The PDK used here is ASAP7 with modified .lib files: the timing, capacitance and power values were changed, while the .lef, .gds and wire RC files are unchanged. All results below are for the modified .lib, and differ from what the original PDK gives.

===== src/rtl/alu_arbiter.sv =====
// Round-robin arbiter sharing one combinational ALU between port 0 (fetch/branch) and port 1 (execute); optional ALU_ARB_LOCK_EN adds lock0/lock1.
// Latency: accept edge T, result captured at T+1, rspN_valid seen at edge T+2; minimum issue interval 3 cycles.
// Backpressure: reqN_ready only in IDLE; the response is held stable until rspN_ready, and no new request is taken meanwhile.
module alu_arbiter #(
    parameter int REG_WIDTH = 8,
    parameter int OP_WIDTH  = 4
) (
    input  logic                 clk,
    input  logic                 rst_n,
    input  logic                 req0_valid,
    output logic                 req0_ready,
    input  logic [OP_WIDTH-1:0]  req0_op,
    input  logic [REG_WIDTH-1:0] req0_a,
    input  logic [REG_WIDTH-1:0] req0_b,
    input  logic                 req1_valid,
    output logic                 req1_ready,
    input  logic [OP_WIDTH-1:0]  req1_op,
    input  logic [REG_WIDTH-1:0] req1_a,
    input  logic [REG_WIDTH-1:0] req1_b,
`ifdef ALU_ARB_LOCK_EN
    input  logic                 lock0,
    input  logic                 lock1,
`endif
    output logic [REG_WIDTH-1:0] alu_ra,
    output logic [REG_WIDTH-1:0] alu_rb,
    output logic [OP_WIDTH-1:0]  alu_op,
    input  logic [REG_WIDTH-1:0] alu_res,
    input  logic [REG_WIDTH-1:0] alu_car,
    input  logic                 alu_zero,
    input  logic                 alu_jump,
    output logic                 rsp0_valid,
    input  logic                 rsp0_ready,
    output logic                 rsp1_valid,
    input  logic                 rsp1_ready,
    output logic [REG_WIDTH-1:0] rsp_res,
    output logic [REG_WIDTH-1:0] rsp_car,
    output logic                 rsp_zero,
    output logic                 rsp_jump,
    output logic                 rsp_err
);

    typedef enum logic [1:0] {IDLE, EXEC, RESP} state_t;

    state_t                state_q, state_d;
    logic                  last_grant_q, last_grant_d;
    logic                  gid_q, gid_d;
    logic                  lock_q, lock_d;
    logic [OP_WIDTH-1:0]   op_q, op_d;
    logic [REG_WIDTH-1:0]  a_q, a_d, b_q, b_d;
    logic [REG_WIDTH-1:0]  res_q, res_d, car_q, car_d;
    logic                  zero_q, zero_d, jump_q, jump_d, err_q, err_d;
    logic                  hold, grant0, grant1, lock_in;

`ifdef ALU_ARB_LOCK_EN
    // Lock persists only while the locked port keeps its lock input high.
    assign hold    = lock_q && (last_grant_q ? lock1 : lock0);
    assign lock_in = grant1 ? lock1 : lock0;
`else
    assign hold    = 1'b0;
    assign lock_in = 1'b0;
`endif

    // rst_n gates ready so outputs are all zero while reset is asserted.
    assign grant0 = (state_q == IDLE) && rst_n && req0_valid &&
                    (hold ? (last_grant_q == 1'b0) : (!req1_valid || last_grant_q != 1'b0));
    assign grant1 = (state_q == IDLE) && rst_n && req1_valid &&
                    (hold ? (last_grant_q == 1'b1) : (!req0_valid || last_grant_q != 1'b1));

    always_ff @(posedge clk or negedge rst_n) begin
        if (!rst_n) begin
            state_q      <= IDLE;
            last_grant_q <= 1'b1;
            gid_q        <= 1'b0;
            lock_q       <= 1'b0;
            op_q         <= '0;
            a_q          <= '0;
            b_q          <= '0;
            res_q        <= '0;
            car_q        <= '0;
            zero_q       <= 1'b0;
            jump_q       <= 1'b0;
            err_q        <= 1'b0;
        end else begin
            state_q      <= state_d;
            last_grant_q <= last_grant_d;
            gid_q        <= gid_d;
            lock_q       <= lock_d;
            op_q         <= op_d;
            a_q          <= a_d;
            b_q          <= b_d;
            res_q        <= res_d;
            car_q        <= car_d;
            zero_q       <= zero_d;
            jump_q       <= jump_d;
            err_q        <= err_d;
        end
    end

    always_comb begin
        state_d      = state_q;
        last_grant_d = last_grant_q;
        gid_d        = gid_q;
        lock_d       = lock_q;
        op_d         = op_q;
        a_d          = a_q;
        b_d          = b_q;
        res_d        = res_q;
        car_d        = car_q;
        zero_d       = zero_q;
        jump_d       = jump_q;
        err_d        = err_q;
        case (state_q)
            IDLE: begin
                if (grant0 || grant1) begin
                    state_d      = EXEC;
                    gid_d        = grant1;
                    last_grant_d = grant1;
                    lock_d       = lock_in;
                    op_d         = grant1 ? req1_op : req0_op;
                    a_d          = grant1 ? req1_a  : req0_a;
                    b_d          = grant1 ? req1_b  : req0_b;
                end
            end
            EXEC: begin
                state_d = RESP;
                if (op_q > OP_WIDTH'(10)) begin
                    res_d  = '0;
                    car_d  = '0;
                    zero_d = 1'b0;
                    jump_d = 1'b0;
                    err_d  = 1'b1;
                end else begin
                    res_d  = alu_res;
                    zero_d = alu_zero;
                    err_d  = 1'b0;
                    car_d  = (op_q inside {4, 5, 8, 9, 10}) ? alu_car : '0;
                    jump_d = (op_q == OP_WIDTH'(7)) ? alu_jump : 1'b0;
                end
            end
            RESP: begin
                if (gid_q ? rsp1_ready : rsp0_ready)
                    state_d = IDLE;
            end
            default: state_d = IDLE;
        endcase
    end

    always_comb begin
        req0_ready = grant0;
        req1_ready = grant1;
        alu_ra     = (state_q != IDLE) ? a_q  : '0;
        alu_rb     = (state_q != IDLE) ? b_q  : '0;
        alu_op     = (state_q != IDLE) ? op_q : '0;
        rsp0_valid = (state_q == RESP) && !gid_q;
        rsp1_valid = (state_q == RESP) && gid_q;
        rsp_res    = res_q;
        rsp_car    = car_q;
        rsp_zero   = zero_q;
        rsp_jump   = jump_q;
        rsp_err    = err_q;
    end

endmodule


===== config.mk =====
export PLATFORM = asap7
export DESIGN_NAME = alu_arbiter
export DESIGN_NICKNAME = d
export VERILOG_FILES = /design/src/rtl/alu_arbiter.sv
export SDC_FILE = /design/constraint.sdc
export NUM_CORES = 1
export LEC_CHECK = 0
export BUFFER_PORTS_ARGS = -buffer_cell BUFx3_ASAP7_75t_R
export CAP_MARGIN = 20
export CORE_UTILIZATION = 50
export CORNER = TC
export DETAILED_ROUTE_END_ITERATION = 8
export PLACE_DENSITY = 0.86
export SYNTH_ARGS = -nofsm -noshare
export SYNTH_HDL_FRONTEND = slang
export SYNTH_SLANG_ARGS = --single-unit
export TC_NLDM_LIB_FILES = /design/modified/asap7sc7p5t_AO_RVT_TT_nldm_211120.lib /design/modified/asap7sc7p5t_INVBUF_RVT_TT_nldm_220122.lib /design/modified/asap7sc7p5t_OA_RVT_TT_nldm_211120.lib /design/modified/asap7sc7p5t_SIMPLE_RVT_TT_nldm_211120.lib /design/modified/asap7sc7p5t_SEQ_RVT_TT_nldm_220123.lib

===== constraint.sdc =====
# times in ps, capacitances in fF
create_clock -name clk -period 360 [get_ports clk]
set_input_delay 36 -clock clk [delete_from_list [all_inputs] [get_ports clk]]
set_output_delay 36 -clock clk [all_outputs]
set_load 1 [all_outputs]

===== asap7_excerpts/config.mk =====
# Excerpt of asap7/config.mk
# The design's config.mk overrides what is set with ?=.
export DONT_USE_CELLS          = *x1p*_ASAP7* *xp*_ASAP7*
export DONT_USE_CELLS          += SDF* ICG*
export IO_PLACER_H             ?= M4
export IO_PLACER_V             ?= M5
export PLACE_DENSITY ?= 0.60
export MIN_ROUTING_LAYER       ?= M2
export MIN_CLK_ROUTING_LAYER   ?= M4
export MAX_ROUTING_LAYER       ?= M7

===== asap7_excerpts/tech.lef =====
# Excerpt of asap7/lef/asap7_tech_1x_201209.lef
LAYER M2
  TYPE ROUTING ;
  DIRECTION HORIZONTAL ;
  WIDTH 0.018 ;
  PITCH 0.045 0.036 ;
END M2
LAYER M3
  TYPE ROUTING ;
  DIRECTION VERTICAL ;
  PITCH 0.036 ;
  WIDTH 0.018 ;
END M3
LAYER M4
  TYPE ROUTING ;
  DIRECTION HORIZONTAL ;
  PITCH 0.048 ;
  WIDTH 0.024 ;
END M4
LAYER M5
  TYPE ROUTING ;
  DIRECTION VERTICAL ;
  PITCH 0.048 ;
  WIDTH 0.024 ;
END M5
LAYER M6
  TYPE ROUTING ;
  DIRECTION HORIZONTAL ;
  PITCH 0.064 ;
  WIDTH 0.032 ;
END M6
LAYER M7
  TYPE ROUTING ;
  DIRECTION VERTICAL ;
  PITCH 0.064 ;
  WIDTH 0.032 ;
  TYPE ROUTING ;
  DIRECTION VERTICAL ;
END M7
# Excerpt of asap7/lef/asap7sc7p5t_28_R_1x_220121a.lef
SITE asap7sc7p5t
  CLASS CORE ;
  SIZE 0.054 BY 0.270 ;
END asap7sc7p5t

===== asap7_excerpts/setRC.tcl =====
# Excerpt of asap7/setRC.tcl
# kohm/um and fF/um, for estimates until the routed wires are extracted.
set_layer_rc -layer M2 -resistance 4.62311E-02 -capacitance 1.84542E-01
set_layer_rc -layer M3 -resistance 3.63251E-02 -capacitance 1.53955E-01
set_layer_rc -layer M4 -resistance 2.03083E-02 -capacitance 1.89434E-01
set_layer_rc -layer M5 -resistance 1.93005E-02 -capacitance 1.71593E-01
set_layer_rc -layer M6 -resistance 1.18619E-02 -capacitance 1.76146E-01
set_layer_rc -layer M7 -resistance 1.25311E-02 -capacitance 1.47030E-01
set_wire_rc -signal -resistance 3.23151E-02 -capacitance 1.73323E-01
set_wire_rc -clock -resistance 5.13971E-02 -capacitance 1.44549E-01

===== asap7_excerpts/modified/cells.lib =====
/* modified .lib: these are not the original PDK's values */
/* An excerpt, not the whole library; the values are the modified ones that the flow read. It holds,
   for a selection of cell families, the type with the most instances after synthesis (run 1). It
   also covers part of the worst setup path after synthesis (run 1). Delay tables are given for some
   arcs of that path, cut to the rows and columns near its slews and loads. Where several tables fit
   an arc's edges, the slowest sets its delay; tables that set no delay on this path are left out.
   Further tables are examples, with their first few index points only. All files have the units and
   conditions of the first. Everything else is left out. */
/* /design/modified/asap7sc7p5t_AO_RVT_TT_nldm_211120.lib (modified) */
library (asap7sc7p5t_AO_RVT_TT_nldm_211120) {
  delay_model : table_lookup;
  capacitive_load_unit (1,ff);
  leakage_power_unit : "1pW";
  time_unit : "1ps";
  voltage_unit : "1V";
  input_threshold_pct_fall : 50;
  input_threshold_pct_rise : 50;
  nom_voltage : 0.7;
  output_threshold_pct_fall : 50;
  output_threshold_pct_rise : 50;
  slew_lower_threshold_pct_fall : 10;
  slew_lower_threshold_pct_rise : 10;
  slew_upper_threshold_pct_fall : 90;
  slew_upper_threshold_pct_rise : 90;
  lu_table_template (delay_template_7x7_x1) {
    variable_1 : input_net_transition;
    variable_2 : total_output_net_capacitance;
  }
  power_lut_template (power_template_7x7_x1) {
    variable_1 : input_transition_time;
    variable_2 : total_output_net_capacitance;
  }
  cell (AO21x1_ASAP7_75t_R) {
    area : 0.08748;
    leakage_power () {
      value : 59.4532;
    }
    pin (Y) {
      direction : output;
      function : "(A1 * A2) + (B)";
      timing () {
        related_pin : "A1";
        timing_sense : positive_unate;
        timing_type : combinational;
        cell_rise (delay_template_7x7_x1) {
          index_1 ("5, 10, 20");
          index_2 ("0.72, 1.44, 2.88");
          values ( \
            "18.3431, 21.9433, 28.4854", \
            "19.5619, 23.1604, 29.6965", \
            "21.8008, 25.4031, 31.9525" \
          );
        }
      }
      internal_power () {
        related_pin : "B";
        when : "(!A1 * !A2)";
        rise_power (power_template_7x7_x1) {
          index_1 ("5, 10, 20");
          index_2 ("0.72, 1.44, 2.88");
          values ( \
            "0.107136, 0.111434, 0.114952", \
            "0.102727, 0.106781, 0.110429", \
            "0.0984062, 0.101823, 0.106426" \
          );
        }
      }
    }
    pin (A1) {
      direction : input;
      capacitance : 0.528224;
    }
    pin (A2) {
      direction : input;
      capacitance : 0.541519;
    }
    pin (B) {
      direction : input;
      capacitance : 0.5422;
    }
  }
}
/* /design/modified/asap7sc7p5t_INVBUF_RVT_TT_nldm_220122.lib (modified) */
library (asap7sc7p5t_INVBUF_RVT_TT_nldm_211120) {
  lu_table_template (delay_template_7x7_x1) {
    variable_1 : input_net_transition;
    variable_2 : total_output_net_capacitance;
  }
  cell (BUFx3_ASAP7_75t_R) {
    area : 0.08748;
    leakage_power () {
      value : 157.57;
    }
    pin (Y) {
      direction : output;
      function : "A";
      timing () {
        related_pin : "A";
        timing_sense : positive_unate;
        timing_type : combinational;
        cell_rise (delay_template_7x7_x1) {
          index_1 ("10, 20, 40");
          index_2 ("1.44, 2.88");
          values ( \
            "15.9104, 18.1379", \
            "18.9713, 21.1767", \
            "23.8332, 26.1042" \
          );
        }
        cell_fall (delay_template_7x7_x1) {
          index_1 ("20, 40");
          index_2 ("2.88, 5.76, 11.52, 23.04");
          values ( \
            "22.5399, 26.0147, 32.0628, 43.8605", \
            "28.4186, 32.0086, 38.2372, 49.9237" \
          );
        }
      }
    }
    pin (A) {
      direction : input;
      capacitance : 0.528856;
    }
  }
  cell (INVx1_ASAP7_75t_R) {
    area : 0.04374;
    leakage_power () {
      value : 25.5794;
    }
    pin (Y) {
      direction : output;
      function : "!A";
      timing () {
        related_pin : "A";
        timing_sense : negative_unate;
        timing_type : combinational;
        cell_rise (delay_template_7x7_x1) {
          index_1 ("5, 10, 20");
          index_2 ("0.72, 1.44");
          values ( \
            "8.42672, 12.0063", \
            "10.6132, 14.1714", \
            "14.1437, 18.6277" \
          );
        }
      }
    }
    pin (A) {
      direction : input;
      capacitance : 0.607529;
    }
  }
}
/* /design/modified/asap7sc7p5t_OA_RVT_TT_nldm_211120.lib (modified) */
library (asap7sc7p5t_OA_RVT_TT_nldm_211120) {
  lu_table_template (delay_template_7x7_x1) {
    variable_1 : input_net_transition;
    variable_2 : total_output_net_capacitance;
  }
  power_lut_template (power_template_7x7_x1) {
    variable_1 : input_transition_time;
    variable_2 : total_output_net_capacitance;
  }
  cell (OA21x2_ASAP7_75t_R) {
    area : 0.10206;
    leakage_power () {
      value : 128.032;
    }
    pin (Y) {
      direction : output;
      function : "(A1 * B) + (A2 * B)";
      timing () {
        related_pin : "B";
        timing_sense : positive_unate;
        timing_type : combinational;
        when : "(A1 * !A2)";
        cell_rise (delay_template_7x7_x1) {
          index_1 ("5, 10, 20, 40");
          index_2 ("1.44, 2.88");
          values ( \
            "31.3816, 36.6775", \
            "33.0388, 38.3322", \
            "36.3347, 41.6196", \
            "42.1851, 47.5343" \
          );
        }
      }
      internal_power () {
        related_pin : "B";
        when : "(!A1 * A2)";
        rise_power (power_template_7x7_x1) {
          index_1 ("5, 10");
          index_2 ("1.44, 2.88, 5.76");
          values ( \
            "0.257448, 0.269889, 0.282512", \
            "0.25196, 0.264026, 0.276971" \
          );
        }
      }
    }
    pin (A1) {
      direction : input;
      capacitance : 0.393826;
    }
    pin (A2) {
      direction : input;
      capacitance : 0.415273;
    }
    pin (B) {
      direction : input;
      capacitance : 0.406584;
    }
  }
}
/* /design/modified/asap7sc7p5t_SIMPLE_RVT_TT_nldm_211120.lib (modified) */
library (asap7sc7p5t_SIMPLE_RVT_TT_nldm_211120) {
  lu_table_template (delay_template_7x7_x1) {
    variable_1 : input_net_transition;
    variable_2 : total_output_net_capacitance;
  }
  cell (AND2x2_ASAP7_75t_R) {
    area : 0.08748;
    leakage_power () {
      value : 97.3609;
    }
    pin (Y) {
      direction : output;
      function : "(A * B)";
    }
    pin (A) {
      direction : input;
      capacitance : 0.502659;
    }
    pin (B) {
      direction : input;
      capacitance : 0.547375;
    }
  }
  cell (AND3x4_ASAP7_75t_R) {
    area : 0.20412;
    pin (Y) {
      direction : output;
      function : "(A * B * C)";
      timing () {
        related_pin : "B";
        timing_sense : positive_unate;
        timing_type : combinational;
        cell_rise (delay_template_7x7_x1) {
          index_1 ("40, 80, 160");
          index_2 ("2.88, 5.76, 11.52");
          values ( \
            "33.36, 37.3351, 44.0261", \
            "39.6873, 43.7815, 50.5545", \
            "48.0301, 52.3233, 59.2372" \
          );
        }
      }
    }
    pin (A) {
      direction : input;
      capacitance : 1.03471;
    }
    pin (B) {
      direction : input;
      capacitance : 0.990957;
    }
    pin (C) {
      direction : input;
      capacitance : 1.02418;
    }
  }
  cell (NAND2x1_ASAP7_75t_R) {
    area : 0.08748;
    leakage_power () {
      value : 75.7255;
    }
    pin (Y) {
      direction : output;
      function : "(!A) + (!B)";
      timing () {
        related_pin : "B";
        timing_sense : negative_unate;
        timing_type : combinational;
        cell_rise (delay_template_7x7_x1) {
          index_1 ("10, 20, 40");
          index_2 ("0.72, 1.44");
          values ( \
            "9.04418, 11.7201", \
            "11.8445, 14.9341", \
            "15.8206, 20.0359" \
          );
        }
      }
    }
    pin (A) {
      direction : input;
      capacitance : 0.861459;
    }
    pin (B) {
      direction : input;
      capacitance : 0.861588;
    }
  }
  cell (NOR2x1_ASAP7_75t_R) {
    area : 0.08748;
    leakage_power () {
      value : 45.1345;
    }
    pin (Y) {
      direction : output;
      function : "(!A * !B)";
      timing () {
        related_pin : "A";
        timing_sense : negative_unate;
        timing_type : combinational;
        cell_rise (delay_template_7x7_x1) {
          index_1 ("5, 10");
          index_2 ("0.72, 1.44, 2.88");
          values ( \
            "9.21118, 11.9957, 17.4812", \
            "10.7035, 13.51, 19.024" \
          );
        }
      }
    }
    pin (A) {
      direction : input;
      capacitance : 0.871183;
    }
    pin (B) {
      direction : input;
      capacitance : 0.884947;
    }
  }
  cell (OR3x1_ASAP7_75t_R) {
    area : 0.08748;
    leakage_power () {
      value : 66.187;
    }
    pin (Y) {
      direction : output;
      function : "(A) + (B) + (C)";
      timing () {
        related_pin : "A";
        timing_sense : positive_unate;
        timing_type : combinational;
        cell_rise (delay_template_7x7_x1) {
          index_1 ("5, 10, 20");
          index_2 ("0.72, 1.44, 2.88");
          values ( \
            "13.3047, 16.365, 22.1807", \
            "14.9804, 18.0349, 23.8598", \
            "17.8554, 20.9173, 26.7486" \
          );
        }
      }
    }
    pin (A) {
      direction : input;
      capacitance : 0.479122;
    }
    pin (B) {
      direction : input;
      capacitance : 0.44798;
    }
    pin (C) {
      direction : input;
      capacitance : 0.448212;
    }
  }
  cell (TIEHIx1_ASAP7_75t_R) {
    area : 0.04374;
    leakage_power () {
      value : 0.832991;
    }
    pin (H) {
      direction : output;
      function : "1";
    }
  }
}
/* /design/modified/asap7sc7p5t_SEQ_RVT_TT_nldm_220123.lib (modified) */
library (asap7sc7p5t_SEQ_RVT_TT_nldm_220123) {
  lu_table_template (delay_template_7x7) {
    variable_1 : input_net_transition;
    variable_2 : total_output_net_capacitance;
  }
  power_lut_template (passive_power_template_7x1) {
    variable_1 : input_transition_time;
  }
  cell (DFFASRHQNx1_ASAP7_75t_R) {
    area : 0.37908;
    leakage_power () {
      value : 176.019;
    }
    pin (QN) {
      direction : output;
      function : "IQN";
      timing () {
        related_pin : "CLK";
        timing_sense : non_unate;
        timing_type : rising_edge;
        cell_rise (delay_template_7x7) {
          index_1 ("5, 10");
          index_2 ("2.88, 5.76");
          values ( \
            "95.5524, 116.29", \
            "98.0937, 118.832" \
          );
        }
      }
    }
    pin (CLK) {
      direction : input;
      capacitance : 0.453641;
      internal_power () {
        when : "(!D * !RESETN * !SETN * !QN)";
        rise_power (passive_power_template_7x1) {
          index_1 ("5, 10, 20");
          values ( \
            "0.283035, 0.279954, 0.274782" \
          );
        }
      }
    }
    pin (D) {
      direction : input;
      capacitance : 0.550445;
    }
    pin (RESETN) {
      direction : input;
      capacitance : 0.724994;
    }
    pin (SETN) {
      direction : input;
      capacitance : 1.05786;
    }
    ff (IQN,IQNN) {
      clear : "!SETN";
      clocked_on : "CLK";
      next_state : "!D";
      preset : "!RESETN";
    }
  }
}

The following results are with the modified .lib, not the original.
; Word level (Yosys, flattened, before mapping)
; Cells that the tools add are included.
[classes]
n_div = 0
addsub = 0
mux = 17
n_bitwise = 1
mul = 0
order_cmp = 1
n_reduce_logical = 18
n_shift = 0
eq_ne = 10
[ops]
columns = cell, count
row1 = 8-bit two-way mux, 7
row2 = 4-bit by 3-bit equality test with 1-bit output (second input constant), 3
row3 = 4-bit equality test (second input constant), 3
row4 = 4-bit two-way mux, 2
row5 = 1-bit logical AND, 7
row6 = 2-bit case mux with 3 select lines, 1
row7 = 1-bit two-way mux, 5
row8 = 5-bit nonzero test, 1
row9 = 4-bit > comparator (second input constant), 1
row10 = 2-bit two-way mux, 2
row11 = 2-bit AND reduction, 2
row12 = 1-bit zero test, 3
row13 = 1-bit logical OR, 3
row14 = 2-bit by 1-bit equality test with 1-bit output (second input constant), 1
row15 = 2-bit equality test (second input constant), 1
row16 = 2-bit zero test, 1
row17 = 2-bit by 1-bit inequality test with 1-bit output (second input constant), 1
row18 = 2-bit inequality test (second input constant), 1
row19 = 2-bit nonzero test, 1
row20 = 1-bit inverter, 1
[word_totals]
inputBits = 64
mem_bits_ro = 0
out_inout_bits = 43
regBits = 43
latchBits = 0
n_memories = 0
ramBits = 0
wordCells = 58

; Depth between registers and ports, before layout
; Gate-level depths: netlist (run 1).
[depth]
ltp_word = 7
depth_mapped = 8
ltp_nobuf = 4

; Least setup slack after synthesis (run 1)
; Ideal clock, no wire load.
[synth_timing]
path_kind = flip-flop to flip-flop
start = register state_q[0]
end = register a_q[0]
setup_ps = 27.0
path_buffers = 3
path_slack_ps = 60.1
stages_incl_launch_ff = 8
arrival_ps = 273.0
required_ps = 333.0
synth_period_minus_slack_ps = 299.9
path_cell_list = DFFASRHQNx1 > AND3x4 > OAI21x1 > BUFx3 > BUFx4f > NAND2x1 > OA21x2 > BUFx3
[synth_via]
elab_chain_len = 6
elab_cells_between_ends = 9
classes_between = 1 x mux / 8 x reduce/logical
[synth_rtl]
columns = item, line_no
row1 = "start, declared", 44  ; state_t state_q, state_d;
row2 = "start signal, assigned", 84  ; state_q <= state_d;
row3 = 2-bit zero test (*), "64, 66, 112"
row4 = 1-bit logical AND, "64, 66"
row5 = "1-bit logical AND, on equally long branches (2 in a row)", "64, 66"
row6 = 1-bit logical OR, 114  ; if (grant0 || grant1) begin
row7 = 2-bit AND reduction (no line), --
row8 = "end signal, assigned", 76  ; a_q <= '0;
row9 = "end signal, assigned", 89  ; a_q <= a_d;
row10 = "end, declared", 49  ; logic [REG_WIDTH-1:0] a_q, a_d, b_q, b_d;
; Every way passes the cells marked *; elsewhere a longest branch is shown, timed or not.
; A chain may end at the register's enable or synchronous reset.

; Final worst setup path (run 1)
[layout_timing]
start = register state_q[1]
end = output port req1_ready
[layout_via]
elab_chain_len = 4
[layout_rtl]
columns = item, line_no
row1 = 2-bit zero test, 66  ; assign grant1 = (state_q == IDLE) && rst_n && req1_valid &&
row2 = 1-bit logical AND (3 in a row), 66
row3 = "end, declared", 16  ; output logic req1_ready,
; No other way between the ends.

; The excerpt's cells in the synthesized netlist (run 1)
[synth_cells_by_type]
columns = lib_cell, count, total_area_um2
row1 = DFFASRHQNx1, 43, 16.300
row2 = INVx1, 27, 1.181
row3 = OA21x2, 23, 2.347
row4 = AO21x1, 22, 1.925
row5 = NAND2x1, 22, 1.925
row6 = NOR2x1, 21, 1.837
row7 = BUFx3, 18, 1.575
row8 = AND2x2, 4, 0.350
row9 = AND3x4, 1, 0.204
row10 = OR3x1, 1, 0.087
row11 = TIEHIx1, 1, 0.044
row12 = other types (12), 70, 7.902
row13 = all cells, 253, 35.677

; Cell delays on the worst setup path before layout (run 1)
; Ideal clock, no wire load.
[synth_launch]
path_kind = flip-flop to flip-flop
launch_clk_at_ps = 0.0
[synth_arcs]
columns = lib_cell, arc, edges, input_transition_ps, fanout, load_cap_fF, cell_delay_ps, t_out_ps
row1 = DFFASRHQNx1, CLK->QN, rise->rise, 0.0, 6, 3.87, 100.1, 100.1
row2 = AND3x4, B->Y, rise->rise, 69.9, 6, 3.84, 39.4, 139.6
row3 = OAI21x1, B->Y, rise->fall, 16.7, 3, 1.59, 20.8, 160.3
row4 = BUFx3, A->Y, fall->fall, 24.4, 10, 7.38, 29.0, 189.4
row5 = BUFx4f, A->Y, fall->fall, 19.7, 10, 8.62, 26.4, 215.8
row6 = NAND2x1, B->Y, fall->rise, 17.8, 1, 0.41, 9.9, 225.7
row7 = OA21x2, B->Y, rise->rise, 17.3, 1, 0.53, 32.1, 257.8
row8 = BUFx3, A->Y, rise->rise, 12.2, 1, 0.55, 15.2, 273.0
[synth_capture]
arrival_ps = 273.0
required_ps = 333.0
path_slack_ps = 60.1

The following results are with the modified .lib, not the original.
==> impl_metrics.json, run 1 <==
{
  "cts_resized": 0,
  "numCtsBuffers": 5,
  "ant_nets": 0,
  "routed_wl_um": 789,
  "drc": 0,
  "syn_inst": 253,
  "slowest_stage": "DFFASRHQNx1",
  "cts_max_path_buffers": 2,
  "setup_violations": 0,
  "hold_viol": 0,
  "grtUsageTotal": 0.0895,
  "hpwlAfterDp_um": 594,
  "num_io_pins": 107,
  "clk_pin_slew_ps": 33,
  "initial_core_util": 0.526,
  "synth_seq_cells": 43,
  "power_density_nw_per_um2": 16000,
  "gp_congestion": 0.521,
  "hp-class": "in -> reg",
  "r2r_start": "state_q[0]",
  "period_share": 0.957,
  "clock-sinks": 43,
  "path_common_cell": "BUFx3",
  "p_leak_uw": 0.0248,
  "pre_cts_slack_ps": 25.9,
  "most-common-layout-cells": "BUFx3 (115), DFFASRHQNx1 (43), TIEHIx1 (43)",
  "synthesis.area_um2": 35.7,
  "cts_tree": "built",
  "core_um2": 67.8,
  "outcome": "completed",
  "cts-root-buf": "BUFx2",
  "synth_area_leaders": "DFFASRHQNx1 (46%), OA21x2 (6.6%), OA211x2 (6.5%)",
  "grt_pass1_wl_mm": 1.27,
  "cp-startpoint": "state_q[1]",
  "cp.arrival_ps": 308,
  "drive_gt1_frac": 0.488,
  "grt_max_degree": 30,
  "ff2ff_path_depth": 6,
  "cpPeakStageDelay_ps": 100,
  "via_per_inst": 6.08,
  "finalMaxSlewViolations": 0,
  "die_h_um": 10.4,
  "fin_ws_ps": 15.6,
  "rsz0062_at_grt": "false",
  "rows": 30,
  "critPathLaunchType": "register",
  "drt_first_pass_iters": 4,
  "finClkSkew_ps": 4.43,
  "nets": 464,
  "cp-endpoint": "req1_ready",
  "htreeDepth": 2,
  "crit_type": "reg -> out",
  "drv_cap": 0,
  "rr_endpoint": "op_q[1]",
  "relSlewSlack": 0.572,
  "die_w_um": 10.4,
  "avgSynthCellArea_um2": 0.141,
  "yosys_warnings": 1,
  "avgRoutedWirePerCell_um": 1.72,
  "tightest_slew_ps": 137,
  "required_ps": 324,
  "antenna_cells": 0,
  "max-vdd-ir-drop_mv": 4.82,
  "grt_pass1_vias": 2738,
  "ff2ff_setup_slack_ps": 36,
  "end_kind": "output port",
  "insertion_delay_ps": 48,
  "cp_max_fo": 20,
  "final_common_cell": "BUFx3",
  "syn_to_final_growth_pct": 34.5,
  "tns_ps": 0,
  "yosysUniqueCellTypes": 23,
  "synth_top_area_cell": "DFFASRHQNx1",
  "synth_top_area_frac": 0.457,
  "min_period_ps": 344,
  "max_freq_ghz": 2.90,
  "drtIter0Drc": 71,
  "path_cells": "AND4x2 > OAI21x1 > BUFx3 > INVx1 > BUFx3",
  "synth_seq_area_share": 0.457,
  "grt_overflow": 0,
  "vias": 2797,
  "die_area_um2": 109,
  "io_buffers": 106
}
## sequential cells by signal, indices dropped and copies added (netlist names), 2 cells and up
register,flops
a_q,8
b_q,8
op_q,4
rsp_car,8
rsp_res,8
state_q,2
## metal layers
metal	track usage	routed length [um]	vias to the layer above
M7	0	0	-
M6	0	0	0
M5	0.0302	35	0
M4	0.0507	123	39
M3	0.179	367	199
M2	0.181	263	1478
M1	-	-	1081
## worst max-delay path: cells and delay by family, from the launching register on
kind | cells | cell delay (ps)
AND/OR/NAND/NOR | 1 | 59
AO/OA/AOI/OAI | 1 | 29
buffers and inverters | 3 | 68
flip-flops | 1 | 100
## cell usage after synthesis
cell / number
AND2x2: 4
AND3x1: 4
AND3x4: 1
AND4x2: 1
AND5x1: 1
AO21x1: 22
AO221x2: 2
AO22x1: 17
AOI21x1: 2
BUFx2: 14
BUFx3: 18
BUFx4: 1
BUFx4f: 1
BUFx6f: 5
DFFASRHQNx1: 43
INVx1: 27
NAND2x1: 22
NOR2x1: 21
OA211x2: 20
OA21x2: 23
OAI21x1: 2
OR3x1: 1
TIEHIx1: 1
## where the power goes
group	switching, uW	internal [uW]	leakage [uW]
registers	41.4	234	0.00451
logic	151	275	0.0199
clock network	41.8	27.1	0.000393
## final cells by class
cell class                 count  area (um^2)
multi-input combinational    143         14.6
fill                         332         19.8
clock inverter                 1       0.0729
sequential                    43         16.3
clock buffer                   6        0.467
tie                           43         1.88
tap                           60         1.75
inverter                      27         1.18
timing repair buffer         137         11.7
## through the flow
stage | utilization | cells | cell area (um^2) | hold slack (ps) | power (uW)
global placement | 0.674 | 429 | 45.7 | 25.9 | 692
global route | 0.708 | 460 | 48.0 | 3.42 | 798
detailed placement | 0.674 | 429 | 45.7 | 26.4 | 697
finish | 0.708 | 460 | 48.0 | 7.05 | 770
CTS | 0.707 | 459 | 47.9 | 6.51 | 771
floorplan | - | 295 | 37.5 | -3.20 | 616
## logic make-up after synthesis
group	Yosys count	synth area share
compound gates	88	0.270
buf+inv	66	0.132
flops	43	0.457
other cells	1	0.00123
simple gates	55	0.140
## worst min-delay path by stage
stage | endpoint | cells after the start | start
2_1_floorplan | last_grant_q | 0 | rst_n
3_3_place_gp | state_q[0] | 1 | rst_n
3_5_place_dp | state_q[1] | 1 | rst_n
4_1_cts | rsp_car[0] | 3 | alu_car[0]
5_1_grt | rsp_car[0] | 3 | alu_car[0]
6_report | rsp_car[0] | 3 | alu_car[0]
## timing repair
action,in CTS,in global routing
setup endpoints to repair,1,1
pin swaps,0,1
setup buffers,2,1
hold buffers,21,0
hold endpoints to repair,32,0
Note: power is estimated with default switching activity, not from simulation.
==> run 2: changes to the inputs <==
GPL_TIMING_DRIVEN = 0   (was not set)
The following results are with the modified .lib, not the original.
==> run 2 against run 1 <==
Against the previous run:
- core utilization rose by 4.3 points
- register-to-register slack better by 4 ps
- count of clock-buffer cells in the layout is the same
- flip-flop and latch count is the same
- via count is 7.5% higher
- clock skew down 0.060 ps
- first-iteration DRC count up 8.5%
- critical endpoint unchanged
==> impl_metrics.json, run 2 (same netlist as run 1, synthesis figures left out) <==
{
  "gp_congestion": 0.525,
  "syn_to_final_growth_pct": 42.7,
  "max_freq_ghz": 2.95,
  "die_area_um2": 109,
  "top_usage_layer": "M2",
  "fin_ws_ps": 21.0,
  "htreeDepth": 2,
  "drv_cap": 0,
  "period_share": 0.942,
  "cp_max_fo": 10,
  "whs_ps": 5.81,
  "finalMaxSlewViolations": 0,
  "final_common_cell": "BUFx3",
  "finClkSkew_ps": 4.37,
  "worstHoldPathCells": 3,
  "cts_tree": "built",
  "min_period_ps": 339,
  "drc": 0,
  "vias": 3007,
  "die_h_um": 10.4,
  "hp-class": "in -> reg",
  "rows": 30,
  "numCtsBuffers": 5,
  "outcome": "completed",
  "avgRoutedWirePerCell_um": 1.74,
  "ant_nets": 0,
  "cts_max_path_buffers": 2,
  "critPathLaunchType": "register",
  "clock-sinks": 43,
  "num_io_pins": 107,
  "total_power_uw": 859,
  "initial_core_util": 0.526,
  "cp.arrival_ps": 303,
  "ff2ff_path_depth": 8,
  "r2r_start": "state_q[0]",
  "setup_violations": 0,
  "drtIter0Drc": 77,
  "clk_pin_slew_ps": 36,
  "drt_first_pass_iters": 4,
  "antenna_cells": 0,
  "drive_gt1_frac": 0.527,
  "hpwlAfterDp_um": 641,
  "grt_pass1_wl_mm": 1.40,
  "fillers": 385,
  "rsz0062_at_grt": "false",
  "hold_viol": 0,
  "most-common-layout-cells": "BUFx3 (125), DFFASRHQNx1 (43), TIEHIx1 (43)",
  "min_to": "rsp_car[0]",
  "ff2ff_setup_slack_ps": 40,
  "placed_cells": 461,
  "grtUsageTotal": 0.0990,
  "insertion_delay_ps": 49,
  "io_buffers": 106,
  "max-vdd-ir-drop_mv": 4.05,
  "cts_resized": 0,
  "pre_cts_slack_ps": 40.8,
  "grt_overflow": 0,
  "crit_type": "reg -> out",
  "routed_wl_um": 859,
  "tightest_slew_ps": 172,
  "stdcell_count": 493,
  "via_per_inst": 6.10,
  "cts-root-buf": "BUFx2",
  "grt_pass1_vias": 2891,
  "use_m2": 0.211,
  "nets": 496,
  "tns_ps": 0,
  "core_um2": 67.8,
  "m4_usage": 0.0444,
  "die_w_um": 10.4,
  "m3_usage": 0.201,
  "required_ps": 324,
  "end_kind": "output port",
  "hp-start": "alu_car[0]",
  "grt_max_degree": 43,
  "power_density_nw_per_um2": 16900,
  "p_leak_uw": 0.0278,
  "rr_endpoint": "a_q[7]",
  "relSlewSlack": 0.462
}
==> run 2: cell types whose count changed in the layout (fill, tap and decap cells not counted), sizes merged <==
cell | before | now
BUF | 143 | 175
INV | 28 | 29
==> run 2: final cells by class <==
class,count,area [um^2],area share
Buffer,39,3.54,0.0696
Clock buffer,6,0.467,0.00916
Clock inverter,2,0.146,0.00286
Inverter,27,1.18,0.0232
Multi-Input combinational cell,143,14.6,0.287
Sequential cell,43,16.3,0.320
Tap cell,60,1.75,0.0344
Tie cell,43,1.88,0.0369
Timing Repair Buffer,130,11.0,0.217
==> run 2: metrics by stage <==
step | area, um^2 | utilization
3_5_place_dp | 48.5 | 0.716
5_1_grt | 50.9 | 0.751
2_1_floorplan | 37.5 | -
6_report | 50.9 | 0.751
3_3_place_gp | 48.5 | 0.716
4_1_cts | 50.9 | 0.751
==> run 2: worst max path at each step <==
stage                     from         end  slack, ps
floorplan           state_q[0]      a_q[0]         60
global placement    state_q[0]      a_q[4]         44
detailed placement  state_q[0]      a_q[7]         41
CTS                 state_q[1]  req1_ready         21
global route        state_q[1]  req1_ready         10
finish              state_q[1]  req1_ready         21
==> run 2: what timing repair did <==
item | in CTS | in global routing
endpoints found under the hold margin | 60 | 0
setup endpoints to repair | 1 | 0
setup buffers | 1 | 0
hold buffers | 23 | 0
==> run 2: routing by layer <==
metal / routed length, um / share of wire
M2: 295 / 0.34
M3: 413 / 0.48
M4: 117 / 0.14
M5: 32 / 0.037
M6: 0 / 0
M7: 0 / 0
==> run 2: power breakdown <==
| group | total (uW) | switching [uW] | internal (uW) | leakage [uW] |
|---|---|---|---|---|
| Combinational | 508 | 165 | 343 | 0.0229 |
| Sequential | 277 | 43.4 | 234 | 0.00451 |
| Clock | 73.7 | 44.9 | 28.8 | 0.000431 |
| Total | 859 | 253 | 606 | 0.0278 |
==> run 2: critical path, cell delays in order, from the launching register on <==
cell	delay, ps
DFFASRHQNx1	93
BUFx6f	23
AND4x2	34
BUFx6f	19
OAI21x1	26
BUFx6f	30
INVx1	12
BUFx3	16
==> run 3: changes to the inputs <==
CELL_PAD_IN_SITES_DETAIL_PLACEMENT = 1   (was not set)
CELL_PAD_IN_SITES_GLOBAL_PLACEMENT = 1   (was not set)
CORE_UTILIZATION = 39   (was 50)
PLACE_DENSITY = 0.87   (was 0.86)
The following results are with the modified .lib, not the original.
==> run 3 against run 2 <==
Against the previous run:
- cell count up 3.0%
- critical path depth unchanged
- fmax up 0.32%
- wire length up 12%
- hold slack worse by 1.6 ps
- flip-flop and latch count unchanged
- final area up 1.3%
==> impl_metrics.json, run 3 (same netlist as run 1, synthesis figures left out) <==
{
  "outcome": "completed",
  "critPathLaunchType": "register",
  "ant_nets": 0,
  "most-common-layout-cells": "BUFx3 (126), BUFx2 (46), DFFASRHQNx1 (43), TIEHIx1 (43), INVx1 (27)",
  "p_leak_uw": 0.0281,
  "path_cells": "BUFx6f > AND4x2 > BUFx6f > OAI21x1 > BUFx6f > INVx1 > BUFx3",
  "cts_tree": "built",
  "finalMaxSlewViolations": 0,
  "initial_core_util": 0.397,
  "final_common_cell": "BUFx3",
  "end_kind": "output port",
  "m4_usage": 0.0389,
  "drv_cap": 0,
  "cp.arrival_ps": 302,
  "rows": 35,
  "relSlewSlack": 0.447,
  "io_buffers": 106,
  "grt_pass1_wl_mm": 1.51,
  "drt_first_pass_iters": 4,
  "crit_type": "reg -> out",
  "top_usage_layer": "M3",
  "insertion_delay_ps": 50,
  "cp_top_family": "buffers and inverters",
  "pre_cts_slack_ps": 39.5,
  "cpPeakStageDelay_ps": 94,
  "power_density_nw_per_um2": 16700,
  "path_common_cell": "BUFx6f",
  "m3_usage": 0.183,
  "max_freq_ghz": 2.96,
  "rsz0062_at_grt": "false",
  "required_ps": 324,
  "antenna_cells": 0,
  "drtIter0Drc": 87,
  "grt_overflow": 0,
  "slowest_stage": "DFFASRHQNx1",
  "vias": 3018,
  "numCtsBuffers": 5,
  "cp_max_fo": 10,
  "syn_to_final_growth_pct": 44.6,
  "num_io_pins": 107,
  "tns_ps": 0,
  "grtUsageTotal": 0.0870,
  "htreeDepth": 2,
  "min_period_ps": 338,
  "clk_pin_slew_ps": 36,
  "period_share": 0.939,
  "setup_violations": 0,
  "grt_pass1_vias": 3063,
  "use_m2": 0.180,
  "cts-root-buf": "BUFx2",
  "hpwlAfterDp_um": 700,
  "routed_wl_um": 958,
  "hp-class": "in -> reg",
  "grt_max_degree": 43,
  "path_buf_inv": 5,
  "gp_congestion": 0.524,
  "die_area_um2": 134,
  "core_um2": 89.8,
  "hold_viol": 0,
  "die_h_um": 11.6,
  "cts_max_path_buffers": 2,
  "fin_util": 0.574,
  "nets": 501,
  "cts_resized": 0,
  "tightest_slew_ps": 177,
  "clock-sinks": 43,
  "max-vdd-ir-drop_mv": 4.05,
  "via_per_inst": 5.94,
  "avgRoutedWirePerCell_um": 1.89,
  "drive_gt1_frac": 0.532,
  "die_w_um": 11.6,
  "drc": 0,
  "fin_ws_ps": 22.1,
  "finClkSkew_ps": 4.83
}
==> run 3: final cells by class <==
type                    instances  area, um^2
fillers                       717        38.2
flip-flops and latches         43        16.3
multi-input cells             143        14.6
repair buffers                135        11.4
plain buffers                  39        3.54
well taps                      70        2.04
tie cells                      43        1.88
inverters                      27        1.18
clock buffers                   6       0.467
clock inverters                 2       0.146
==> run 3: power breakdown <==
group	leakage (uW)	internal (uW)	switching, uW
clock	0.000431	28.4	46.0
combinational	0.0232	345	169
sequential	0.00451	234	41.9
total	0.0281	607	256
==> run 3: path summary, 6_finish.rpt <==
kind                       cells after the start      endpoint  startpoint  slack (ps)
setup / recovery                               7    req1_ready  state_q[1]          22
hold / removal                                 3    rsp_car[0]  alu_car[0]           4
setup reg to reg                               8        a_q[1]  state_q[1]          48
hold reg to reg                                1       rsp_err     rsp_err          80
max in group asynchronous                      5        a_q[1]       rst_n         258
min in group asynchronous                      5  last_grant_q       rst_n          14
==> run 3: per-layer routing <==
layer	vias up	wire [um]
M6	0	0
M7	-	0
M1	1156	-
M4	50	95
M5	0	37
M2	1628	353
M3	184	472
==> run 3: metrics by stage <==
stage / total power [uW] / cells / cell area (um^2) / hold WS (ps)
floorplan: 616 / 295 / 37.5 / -3.20
global placement: 781 / 471 / 48.8 / 42.5
detailed placement: 788 / 471 / 48.8 / 42.4
CTS: 867 / 502 / 51.1 / 2.35
global route: 898 / 508 / 51.6 / 0.226
finish: 864 / 508 / 51.6 / 4.23
==> run 3: repair_timing <==
| item | CTS | global route |
|---|---|---|
| hold endpoints to repair | 60 | 4 |
| hold buffers | 23 | 4 |
| setup buffers | 0 | 2 |
| setup endpoints to repair | 0 | 1 |
==> run 3: tightest hold or removal path, cell delays in order <==
cell	delay, ps
BUFx2	14
BUFx3	14
AO22x1	19
